`src/rtl/alu_legv8_pkg.sv`:
```
// alu_legv8_pkg: shared FS op codes and FSM state encodings for alu_seq_legv8
package alu_legv8_pkg;
  typedef enum logic [2:0] {OP_AND, OP_OR, OP_ADD, OP_XOR, OP_SHL, OP_SHR, OP_MUL, OP_NOP} op_t;
  typedef enum logic [1:0] {IDLE, BUSY, DONE} state_t;
endpackage

```
`src/rtl/alu_seq_iter.sv`:
```
// alu_seq_iter: bit-serial shift and shift-add multiply datapath (multiply only when ALU_MUL_EN is defined)
module alu_seq_iter #(
  parameter int WIDTH = 64,
  parameter int CW = 7
) (
  input  logic             clk,
  input  logic             rst,
  input  logic             load,
  input  logic             step,
  input  logic             left,
`ifdef ALU_MUL_EN
  input  logic             mul,
  input  logic [WIDTH-1:0] b,
`endif
  input  logic [WIDTH-1:0] a,
  input  logic [CW-1:0]    cnt_init,
  output logic             last,
  output logic [WIDTH-1:0] nxt
);
  logic [WIDTH-1:0] acc, acc_init;
  logic [CW-1:0] cnt;
  logic left_q;
`ifdef ALU_MUL_EN
  logic mul_q;
  logic [WIDTH-1:0] mcd, mpl;
  assign acc_init = mul ? '0 : a;
  assign nxt = mul_q ? acc + (mpl[0] ? mcd : '0) : left_q ? acc << 1 : acc >> 1;
  // multiplicand walks left and multiplier walks right one bit per step
  always_ff @(posedge clk)
    if (rst) begin
      mul_q <= 1'b0;
      mcd <= '0;
      mpl <= '0;
    end else if (load) begin
      mul_q <= mul;
      mcd <= a;
      mpl <= b;
    end else if (step) begin
      mcd <= mcd << 1;
      mpl <= mpl >> 1;
    end
`else
  assign acc_init = a;
  assign nxt = left_q ? acc << 1 : acc >> 1;
`endif
  assign last = cnt == CW'(1);
  // accumulator and remaining-iteration counter; last marks the final step
  always_ff @(posedge clk)
    if (rst) begin
      acc <= '0;
      cnt <= '0;
      left_q <= 1'b0;
    end else if (load) begin
      acc <= acc_init;
      cnt <= cnt_init;
      left_q <= left;
    end else if (step) begin
      acc <= nxt;
      cnt <= cnt - CW'(1);
    end
endmodule

```
`src/rtl/alu_seq_legv8.sv`:
```
// alu_seq_legv8: LEGv8-style ALU with valid/ready handshake; iterative shifts, optional multiply via ALU_MUL_EN
module alu_seq_legv8
  import alu_legv8_pkg::*;
#(
  parameter int WIDTH = 64,
  parameter int SHW = $clog2(WIDTH)
) (
  input  logic             clock,
  input  logic             reset,
  input  logic             in_valid,
  output logic             in_ready,
  input  logic [WIDTH-1:0] A,
  input  logic [WIDTH-1:0] B,
  input  logic [4:0]       FS,
  input  logic             C0,
  output logic             out_valid,
  input  logic             out_ready,
  output logic [WIDTH-1:0] F,
  output logic [3:0]       status
);
  op_t op;
  state_t state, state_nxt;
  logic [WIDTH-1:0] a_in, b_in, res, it_nxt;
  logic [WIDTH:0] sum;
  logic [SHW-1:0] amt;
  logic [SHW:0] cnt_init;
  logic [1:0] cv;
  logic is_shift, is_mul, iter, accept, last, ovf;
  assign op = op_t'(FS[4:2]);
  assign a_in = FS[0] ? ~A : A;
  assign b_in = FS[1] ? ~B : B;
  assign sum = {1'b0, a_in} + {1'b0, b_in} + (WIDTH+1)'(C0);
  assign ovf = (a_in[WIDTH-1] == b_in[WIDTH-1]) && (sum[WIDTH-1] != a_in[WIDTH-1]);
  assign amt = B[SHW-1:0];
  assign is_shift = op == OP_SHL || op == OP_SHR;
`ifdef ALU_MUL_EN
  assign is_mul = op == OP_MUL;
`else
  assign is_mul = 1'b0;
`endif
  assign iter = (is_shift && amt != '0) || is_mul;
  assign accept = state == IDLE && in_valid;
  assign cnt_init = is_mul ? (SHW+1)'(WIDTH) : {1'b0, amt};
  // zero-amount shifts pass A through; undefined ops resolve to zero
  assign res = op == OP_AND ? a_in & b_in :
               op == OP_OR  ? a_in | b_in :
               op == OP_ADD ? sum[WIDTH-1:0] :
               op == OP_XOR ? a_in ^ b_in :
               is_shift     ? A : '0;
  assign cv = op == OP_ADD ? {ovf, sum[WIDTH]} : 2'b00;
  alu_seq_iter #(.WIDTH(WIDTH), .CW(SHW+1)) u_iter (
    .clk      (clock),
    .rst      (reset),
    .load     (accept && iter),
    .step     (state == BUSY),
    .left     (op == OP_SHL),
`ifdef ALU_MUL_EN
    .mul      (is_mul),
    .b        (B),
`endif
    .a        (A),
    .cnt_init (cnt_init),
    .last     (last),
    .nxt      (it_nxt)
  );
  // state register
  always_ff @(posedge clock)
    state <= reset ? IDLE : state_nxt;
  // next-state logic
  always_comb begin
    state_nxt = state;
    case (state)
      IDLE: state_nxt = in_valid ? (iter ? BUSY : DONE) : IDLE;
      BUSY: state_nxt = last ? DONE : BUSY;
      DONE: state_nxt = out_ready ? IDLE : DONE;
      default: state_nxt = IDLE;
    endcase
  end
  // handshake outputs
  always_comb begin
    in_ready = state == IDLE;
    out_valid = state == DONE;
  end
  // result and flags, written only when entering DONE so they hold while stalled
  always_ff @(posedge clock)
    if (reset) begin
      F <= '0;
      status <= '0;
    end else if (accept && !iter) begin
      F <= res;
      status <= {cv, res[WIDTH-1], res == '0};
    end else if (state == BUSY && last) begin
      F <= it_nxt;
      status <= {2'b00, it_nxt[WIDTH-1], it_nxt == '0};
    end
endmodule

```
`config.mk`:
```
export PLATFORM = asap7
export DESIGN_NAME = alu_seq_legv8
export DESIGN_NICKNAME = d
export VERILOG_FILES = /design/src/rtl/alu_legv8_pkg.sv /design/src/rtl/alu_seq_iter.sv /design/src/rtl/alu_seq_legv8.sv
export SDC_FILE = /design/constraint.sdc
export NUM_CORES = 1
export LEC_CHECK = 0
export BUFFER_PORTS_ARGS = -buffer_cell BUFx2_ASAP7_75t_R
export CORE_MARGIN = 1
export CORE_UTILIZATION = 25
export CORNER = WC
export CTS_CLUSTER_DIAMETER = 25
export DETAILED_ROUTE_END_ITERATION = 8
export SLEW_MARGIN = 15
export SYNTH_ARGS = -nofsm -noshare
export SYNTH_HDL_FRONTEND = slang
export SYNTH_HIERARCHICAL = 1
export SYNTH_MINIMUM_KEEP_SIZE = 0
export SYNTH_SLANG_ARGS = --single-unit
export TNS_END_PERCENT = 100
```
`constraint.sdc`:
```
# times in ps, capacitances in fF
create_clock -name clock -period 1610 [get_ports clock]
set_input_delay 322 -clock clock [delete_from_list [all_inputs] [get_ports clock]]
set_output_delay 322 -clock clock [all_outputs]
set_load 1 [all_outputs]
```
==> results of run 1 <==
## routing by layer
metal / vias up / GRT usage / routed length (um)
M1: 12602 / - / -
M7: - / 0 / 0
M5: 10 / 0.0208 / 482
M6: 0 / 0 / 2
M4: 223 / 0.0452 / 2220
M2: 19134 / 0.211 / 4870
M3: 2794 / 0.156 / 5620
## flip-flops by register name, indices dropped and copies added (netlist names)
register and cells:
u_iter/acc 64, u_iter/left_q 1, state 2, status 4
u_iter/cnt 7, F 63
## through the flow
stage	power, mW	util	cell area [sq um]	hold WS (ps)
floorplan	0.327	-	386	93.6
global placement	0.363	0.251	386	111
detailed placement	0.364	0.251	386	110
CTS	0.475	0.256	394	112
global route	0.491	0.256	394	117
finish	0.478	0.256	394	107
## cells in the mapped netlist, types with 4 or more instances
| cell type | count |
|---|---|
| OAI22x1 | 5 |
| AOI22x1 | 14 |
| DFFHQNx1 | 141 |
| AO221x1 | 122 |
| NAND3x1 | 11 |
| NOR2x1 | 89 |
| NOR3x1 | 9 |
| AO21x1 | 413 |
| OR5x1 | 22 |
| OA211x2 | 283 |
| AO222x2 | 23 |
| AND2x2 | 154 |
| OR2x2 | 58 |
| MAJx2 | 10 |
| AOI21x1 | 29 |
| NAND2x1 | 203 |
| AND5x1 | 4 |
| AND4x1 | 39 |
| XNOR2x2 | 183 |
| AO211x2 | 13 |
| INVx1 | 306 |
| OR3x1 | 166 |
| XOR2x2 | 148 |
| AO22x1 | 10 |
| AND3x1 | 144 |
| OA31x2 | 5 |
| OAI21x1 | 77 |
| AOI221x1 | 16 |
| BUFx2 | 374 |
| OR4x1 | 45 |
| BUFx3 | 17 |
| AO32x1 | 77 |
| OA21x2 | 306 |
| AO31x2 | 4 |
| AOI211x1 | 20 |
## worst min-delay path by stage
stage                 to  cells past startpoint
6_report       status[2]                      2
3_5_place_dp   status[2]                      2
5_1_grt        status[2]                      2
3_3_place_gp   status[2]                      2
4_1_cts        status[2]                      2
2_1_floorplan  status[2]                      2
## power by group through the flow
| stage | clock [mW] | sequential (mW) | combinational (mW) |
|---|---|---|---|
| after floorplan | 0 | 0.0976 | 0.230 |
| after global placement | 0 | 0.0995 | 0.263 |
| after detailed placement | 0 | 0.0995 | 0.264 |
| after CTS | 0.113 | 0.0971 | 0.265 |
| after global routing | 0.116 | 0.0974 | 0.278 |
| final | 0.112 | 0.0971 | 0.268 |
## critical path, delay by kind of cell
kind / cells / cell delay (ps)
buffers and inverters: 2 / 129
xor gates and xnor gates: 2 / 212
AOI/OAI and AO/OA: 6 / 339
and+or+nand+nor: 5 / 300
## final cells by class
class / instances / share of cell area
multi-input cells: 2713 / 0.766
flip-flops and latches: 141 / 0.104
repair buffers: 250 / 0.0482
inverters: 309 / 0.0347
well taps: 363 / 0.0269
clock buffers: 21 / 0.0161
clock inverters: 11 / 0.00392
tie cells: 1 / 0.000111
## cells in the final DEF, fill, tap and decap left out, types with 10 or more instances in the layout
| cell | n |
|---|---|
| XNOR2x2 | 183 |
| AO22x1 | 10 |
| OR3x1 | 166 |
| XOR2x2 | 148 |
| NOR2x1 | 89 |
| INVx1 | 301 |
| AO32x1 | 77 |
| BUFx2 | 232 |
| NAND3x1 | 11 |
| AND2x2 | 154 |
| OR2x2 | 58 |
| AO221x1 | 122 |
| OR5x1 | 22 |
| OA21x2 | 306 |
| DFFHQNx1 | 140 |
| AND3x1 | 144 |
| OA211x2 | 283 |
| AOI211x1 | 20 |
| BUFx16f | 16 |
| AO222x2 | 23 |
| AOI221x1 | 16 |
| AOI21x1 | 29 |
| NAND2x1 | 203 |
| AOI22x1 | 14 |
| AO211x2 | 13 |
| MAJx2 | 10 |
| OAI21x1 | 77 |
| AND4x1 | 39 |
| AO21x1 | 413 |
| OR4x1 | 45 |
## cell families (layout without fill, tap and decap cells)
| family | count (synthesis) | after routing | synth area share |
|---|---|---|---|
| fa+ha+maj | 12 | 12 | 0.00445 |
| xor+xnor | 332 | 332 | 0.138 |
| other cells | 1 | 1 | 0.000113 |
| simple gates | 946 | 946 | 0.224 |
| flops | 141 | 141 | 0.106 |
| buf+inv | 706 | 591 | 0.112 |
| compound gates | 1423 | 1423 | 0.415 |
==> impl_metrics.tcl, run 1 <==
set metrics [dict create \
    status "finished clean" \
    diodes 0 \
    grt_max_degree 109 \
    rrSetupSlack_ps 675 \
    synth_top_area_frac 0.106 \
    p_switching_mw 0.181 \
    crit_slowest_cell "XOR2x2" \
    dp.cells 3777 \
    power_leakage_nw 4500 \
    portBuffers 207 \
    finalCritPeriodShare 0.786 \
    crit_chain "BUFx8, XOR2x2, BUFx6f, NOR2x1, AO21x1, OA211x2, OR3x1, OA211x2, AOI211x1, XNOR2x2, AND2x2, AO221x1, OR5x1, OR5x1, OAI21x1" \
    async_flop_share 0 \
    r2r_cells 14 \
    netlist_area_sq_um 386 \
    syn_area_per_cell_sq_um 0.108 \
    multi_input_area_sq_um 302 \
    routed_wirelength_mm 13.2 \
    h-tree-depth 4 \
    hold_start "status[2]" \
    tritoncts "built" \
    ant_nets 0 \
    vias 34763 \
    critPathRequiredTime_ps 1689 \
    ir_worst_vdd_mv 0.812 \
    p_comb_frac 0.562 \
    die_w_um 41.3 \
    yosys.cell_types.count 47 \
    sw_frac_of_total 0.379 \
    grt_use_total 0.0882 \
    worstPathArrival_ps 1344 \
    syn_to_final_growth_pct 2.03 \
    cts_resized 0 \
    r2r_start "u_iter/cnt[0]" \
    cts_buffer_depth 2 \
    power_frac_clock 0.235 \
    place_ws_ps 255 \
    clock_skew_ps 14.3 \
    drtIter0Drc 1149 \
    synth.area.top_cells "DFFHQNx1 (11%), AO21x1 (9.4%), OA211x2 (8.5%), OA21x2 (8.1%), XNOR2x2 (7.6%)" \
    finalHoldViolCount 0 \
    core_area_sq_um 1540 \
    dieArea_sq_um 1710 \
    root_buffer "BUFx8" \
    wire_per_inst_um 3.47 \
    postCtsSetupRepairBufs 0 \
    pwr_density_cell_nw_per_um2 1210 \
    grt_pass1_vias 28508 \
    drv_slew 0 \
    critPathCapture "status[0]" \
    fmax_mhz 791 \
    path_class "input pin to register" \
    drive_gt1_frac 0.431 \
    num_rows 145 \
    min_path_type "register to register" \
    crit_start "FS[1]" \
    ys_seq_area_frac 0.106 \
    worstSkewPairLatency_ps 118 \
    rsz0062_at_grt "no" \
    final_nets 3573 \
    start_kind "input pin" \
    layout_min_cycle_time_ps 1265 \
    drc 0 \
    setup.worst_path.end_class "register" \
    cts_inserted_buffers 17 \
    finalNonFillerCells 3809 \
    drt-vias-per-instance 9.13 \
    yosysWarningCount 33 \
    grt_overflow 0 \
    place_congestion 0.627 \
    final-seq-area_sq_um 41.1 \
    seqPwrFrac 0.203 \
    grt_pass1_wl_mm 18.4 \
    cpPeakStageDelay_ps 139 \
    netlist_instances 3561 \
    max_cap_violations 0 \
    fillers 6928 \
    crit_fanout 46 \
    ys_ff_latch 141 \
    pin_count 208 \
    dpl.hpwl_mm 10.4 \
    hold_buffers 0 \
    synthesis.nets 3701 \
    slew_headroom 0.0362 \
    synth_top_area_cell "DFFHQNx1" \
    tightestPinTransition_ps 308 \
    r2r_end "status[0]" \
    die_y_um 41.3 \
    internal_power_mw 0.292 \
    synth_top_flop_cell "DFFHQNx1" \
    final.setup.tns_ps 0 \
    setup_viol_count_final 0 \
    timing.final.ws_setup_ps 345 \
    clkSinkCount 141 \
    initial_core_util 0.251 \
    firstDrtPassIters 5 \
    clk_pin_slew_ps 20 \
]
Note: power is estimated with default switching activity, not from simulation.
==> run 2: changes to the inputs <==
- ABC_AREA: unset -> 1
- clock period: 1610 -> 1149 ps (I/O delays scaled with it)
==> run 2 against run 1 <==
Routed wire length fell by 25%. Die area down 22%. Non-clock buffer count is 11 lower. Setup slack got worse by 130 ps. Final area decreased by 19%. Worst hold slack got worse by 2.5 ps. Global-route usage is 0.068 points lower. Critical endpoint unchanged. Largest power group unchanged.
==> impl_metrics.tcl, run 2 <==
set metrics [dict create \
    worstSkewPairLatency_ps 118 \
    place_congestion 0.631 \
    seqPwrFrac 0.206 \
    netlist_instances 2716 \
    largest_reg_flops 64 \
    drive_gt1_frac 0.346 \
    final_cell_mix "INVx1 (341), NOR2x1 (326), NAND2x1 (262), BUFx2 (216), AND2x2 (202)" \
    tightestPinTransition_ps 257 \
    critPathRequiredTime_ps 1232 \
    rsz0062_at_grt "no" \
    fin_util 0.269 \
    ys_seq_area_frac 0.138 \
    setup.worst_path.end_class "register" \
    syn_area_per_cell_sq_um 0.109 \
    core_area_sq_um 1180 \
    power_frac_clock 0.260 \
    cts_buffer_depth 2 \
    ir_worst_vdd_mv 1.05 \
    ant_nets 0 \
    grt_pass1_wl_mm 13.7 \
    pin_count 208 \
    grt_overflow 0 \
    p_comb_frac 0.534 \
    diodes 0 \
    worstPathArrival_ps 1016 \
    max_cap_violations 0 \
    start_kind "input pin" \
    initial_core_util 0.252 \
    synth.most_common_cell "INVx1" \
    hold_start "F[5]" \
    pwr_density_cell_nw_per_um2 2000 \
    dieArea_sq_um 1330 \
    fmax_mhz 1070 \
    path_class "input pin to register" \
    synth_top_area_cell "DFFHQNx1" \
    dpl.hpwl_mm 8.31 \
    grt_use_total 0.0875 \
    final.setup.tns_ps 0 \
    regMostFlops "u_iter/acc" \
    stdcell_area_sq_um 318 \
    layout_commonest_cell "INVx1" \
    grt_pass1_vias 20880 \
    setup_viol_count_final 0 \
    yosys.cell_types.count 44 \
    hold_buffers 0 \
    die_w_um 36.5 \
    r2r_start "u_iter/cnt[5]" \
    fillers 5590 \
    drc 0 \
    synthesis.nets 2856 \
    status "finished clean" \
    netlist_area_sq_um 297 \
    layout_min_cycle_time_ps 933 \
    power_leakage_nw 3650 \
    die_y_um 36.5 \
    fin_hold_ws_ps 104 \
    sw_frac_of_total 0.418 \
    ys_ff_latch 141 \
    finalHoldViolCount 0 \
    finalCritPeriodShare 0.812 \
    async_flop_share 0 \
    power.total_mw 0.636 \
    final_nets 2964 \
    cts_inserted_buffers 17 \
    synth_top_flop_cell "DFFHQNx1" \
    h-tree-depth 4 \
    synth.area.top_cells "DFFHQNx1 (14%), NOR2x1 (9.6%), AOI21x1 (7.9%), NAND2x1 (7.7%), XOR2x2 (7.5%)" \
    drtIter0Drc 515 \
    crit_start "FS[0]" \
    drv_slew 0 \
    grt_max_degree 76 \
    vias 24275 \
    internal_power_mw 0.367 \
    portBuffers 207 \
    slew_headroom 0.198 \
    wire_per_inst_um 3.13 \
    min_path_type "register to register" \
    synth_common_cells "INVx1 (346), NOR2x1 (326), NAND2x1 (262)" \
    clock_skew_ps 11.7 \
    num_rows 127 \
    synth_top_area_frac 0.138 \
    drt-vias-per-instance 7.69 \
    cts_resized 0 \
    yosysWarningCount 33 \
    routed_wirelength_mm 9.87 \
    firstDrtPassIters 4 \
    tritoncts "built" \
    postPlaceCellArea_sq_um 310 \
    root_buffer "BUFx8" \
    postCtsSetupRepairBufs 0 \
    p_switching_mw 0.266 \
    top_regs "u_iter/acc: 64 flops, F: 63 flops, u_iter/cnt: 7 flops" \
    clkSinkCount 141 \
    clk_pin_slew_ps 19 \
    crit_fanout 33 \
    syn_to_final_growth_pct 6.99 \
]
-- run 2: cell count changes after synthesis, moves of 83 or more --
cell,before,now
BUFx2,374,104
NOR2x1,89,326
XNOR2x2,183,52
AOI21x1,29,200
AO221x1,122,39
AO21x1,413,161
OA211x2,283,23
OA21x2,306,150
AND3x1,144,31
OR3x1,166,14
-- run 2: per-stage QoR --
step | setup WS (ps) | instances
3_3_place_gp | 121 | 3123
2_1_floorplan | 196 | 2716
4_1_cts | 236 | 3155
3_5_place_dp | 122 | 3123
5_1_grt | 194 | 3155
6_report | 216 | 3155
-- run 2: cells by family after synthesis --
logic type | Yosys count | synth area share
DFF | 141 | 0.138
other | 1 | 0.000147
xor gates and xnor gates | 201 | 0.109
buffers and inverters | 511 | 0.104
adders and majority gates | 2 | 0.00137
AOI/OAI and AO/OA | 916 | 0.351
and+or+nand+nor | 944 | 0.295
-- run 2: final timing paths --
path / to / slack (ps) / cells after the start
worst max-delay path: status[0] / 216 / 21
worst min-delay path: F[5] / 104 / 3
worst max register to register: F[35] / 391 / 9
worst min register to register: F[5] / 104 / 3
-- run 2: critical path, cell delays in order --
cell	delay, ps
BUFx4	56
BUFx6f	65
XNOR2x2	79
INVx1	28
NOR2x1	28
NOR2x1	45
NAND2x1	40
NOR2x1	37
AND2x2	49
AND2x2	43
NAND3x1	18
NOR2x1	24
NOR2x1	30
XOR2x1	43
AOI21x1	37
NAND2x1	26
NOR2x1	27
NAND2x1	20
NOR2x1	20
NAND3x1	19
AOI21x1	19
-- run 2: cell type report --
cell class                      instances  area, sq um  area share
Clock buffer                           24         7.17      0.0226
Tie cell                                1       0.0437    0.000138
Clock inverter                          8        0.744     0.00234
Multi-Input combinational cell       2063          225       0.708
Inverter                              361         16.2      0.0508
Tap cell                              318         9.27      0.0292
Sequential cell                       141         41.1       0.129
Timing Repair Buffer                  239         18.3      0.0577
-- run 2: metal layers --
metal	vias to the layer above	wire length (um)	global-route usage
M1	9130	-	-
M2	13485	3720	0.201
M3	1476	4720	0.177
M4	180	1040	0.0259
M5	4	382	0.0202
M6	0	0	0
M7	-	0	0
-- run 2: power groups by stage --
| stage | logic, mW | registers [mW] | clock network (mW) |
|---|---|---|---|
| floorplan | 0.284 | 0.134 | 0 |
| global placement | 0.336 | 0.135 | 0 |
| detailed placement | 0.337 | 0.135 | 0 |
| CTS | 0.338 | 0.131 | 0.166 |
| global route | 0.354 | 0.132 | 0.170 |
| finish | 0.340 | 0.131 | 0.166 |
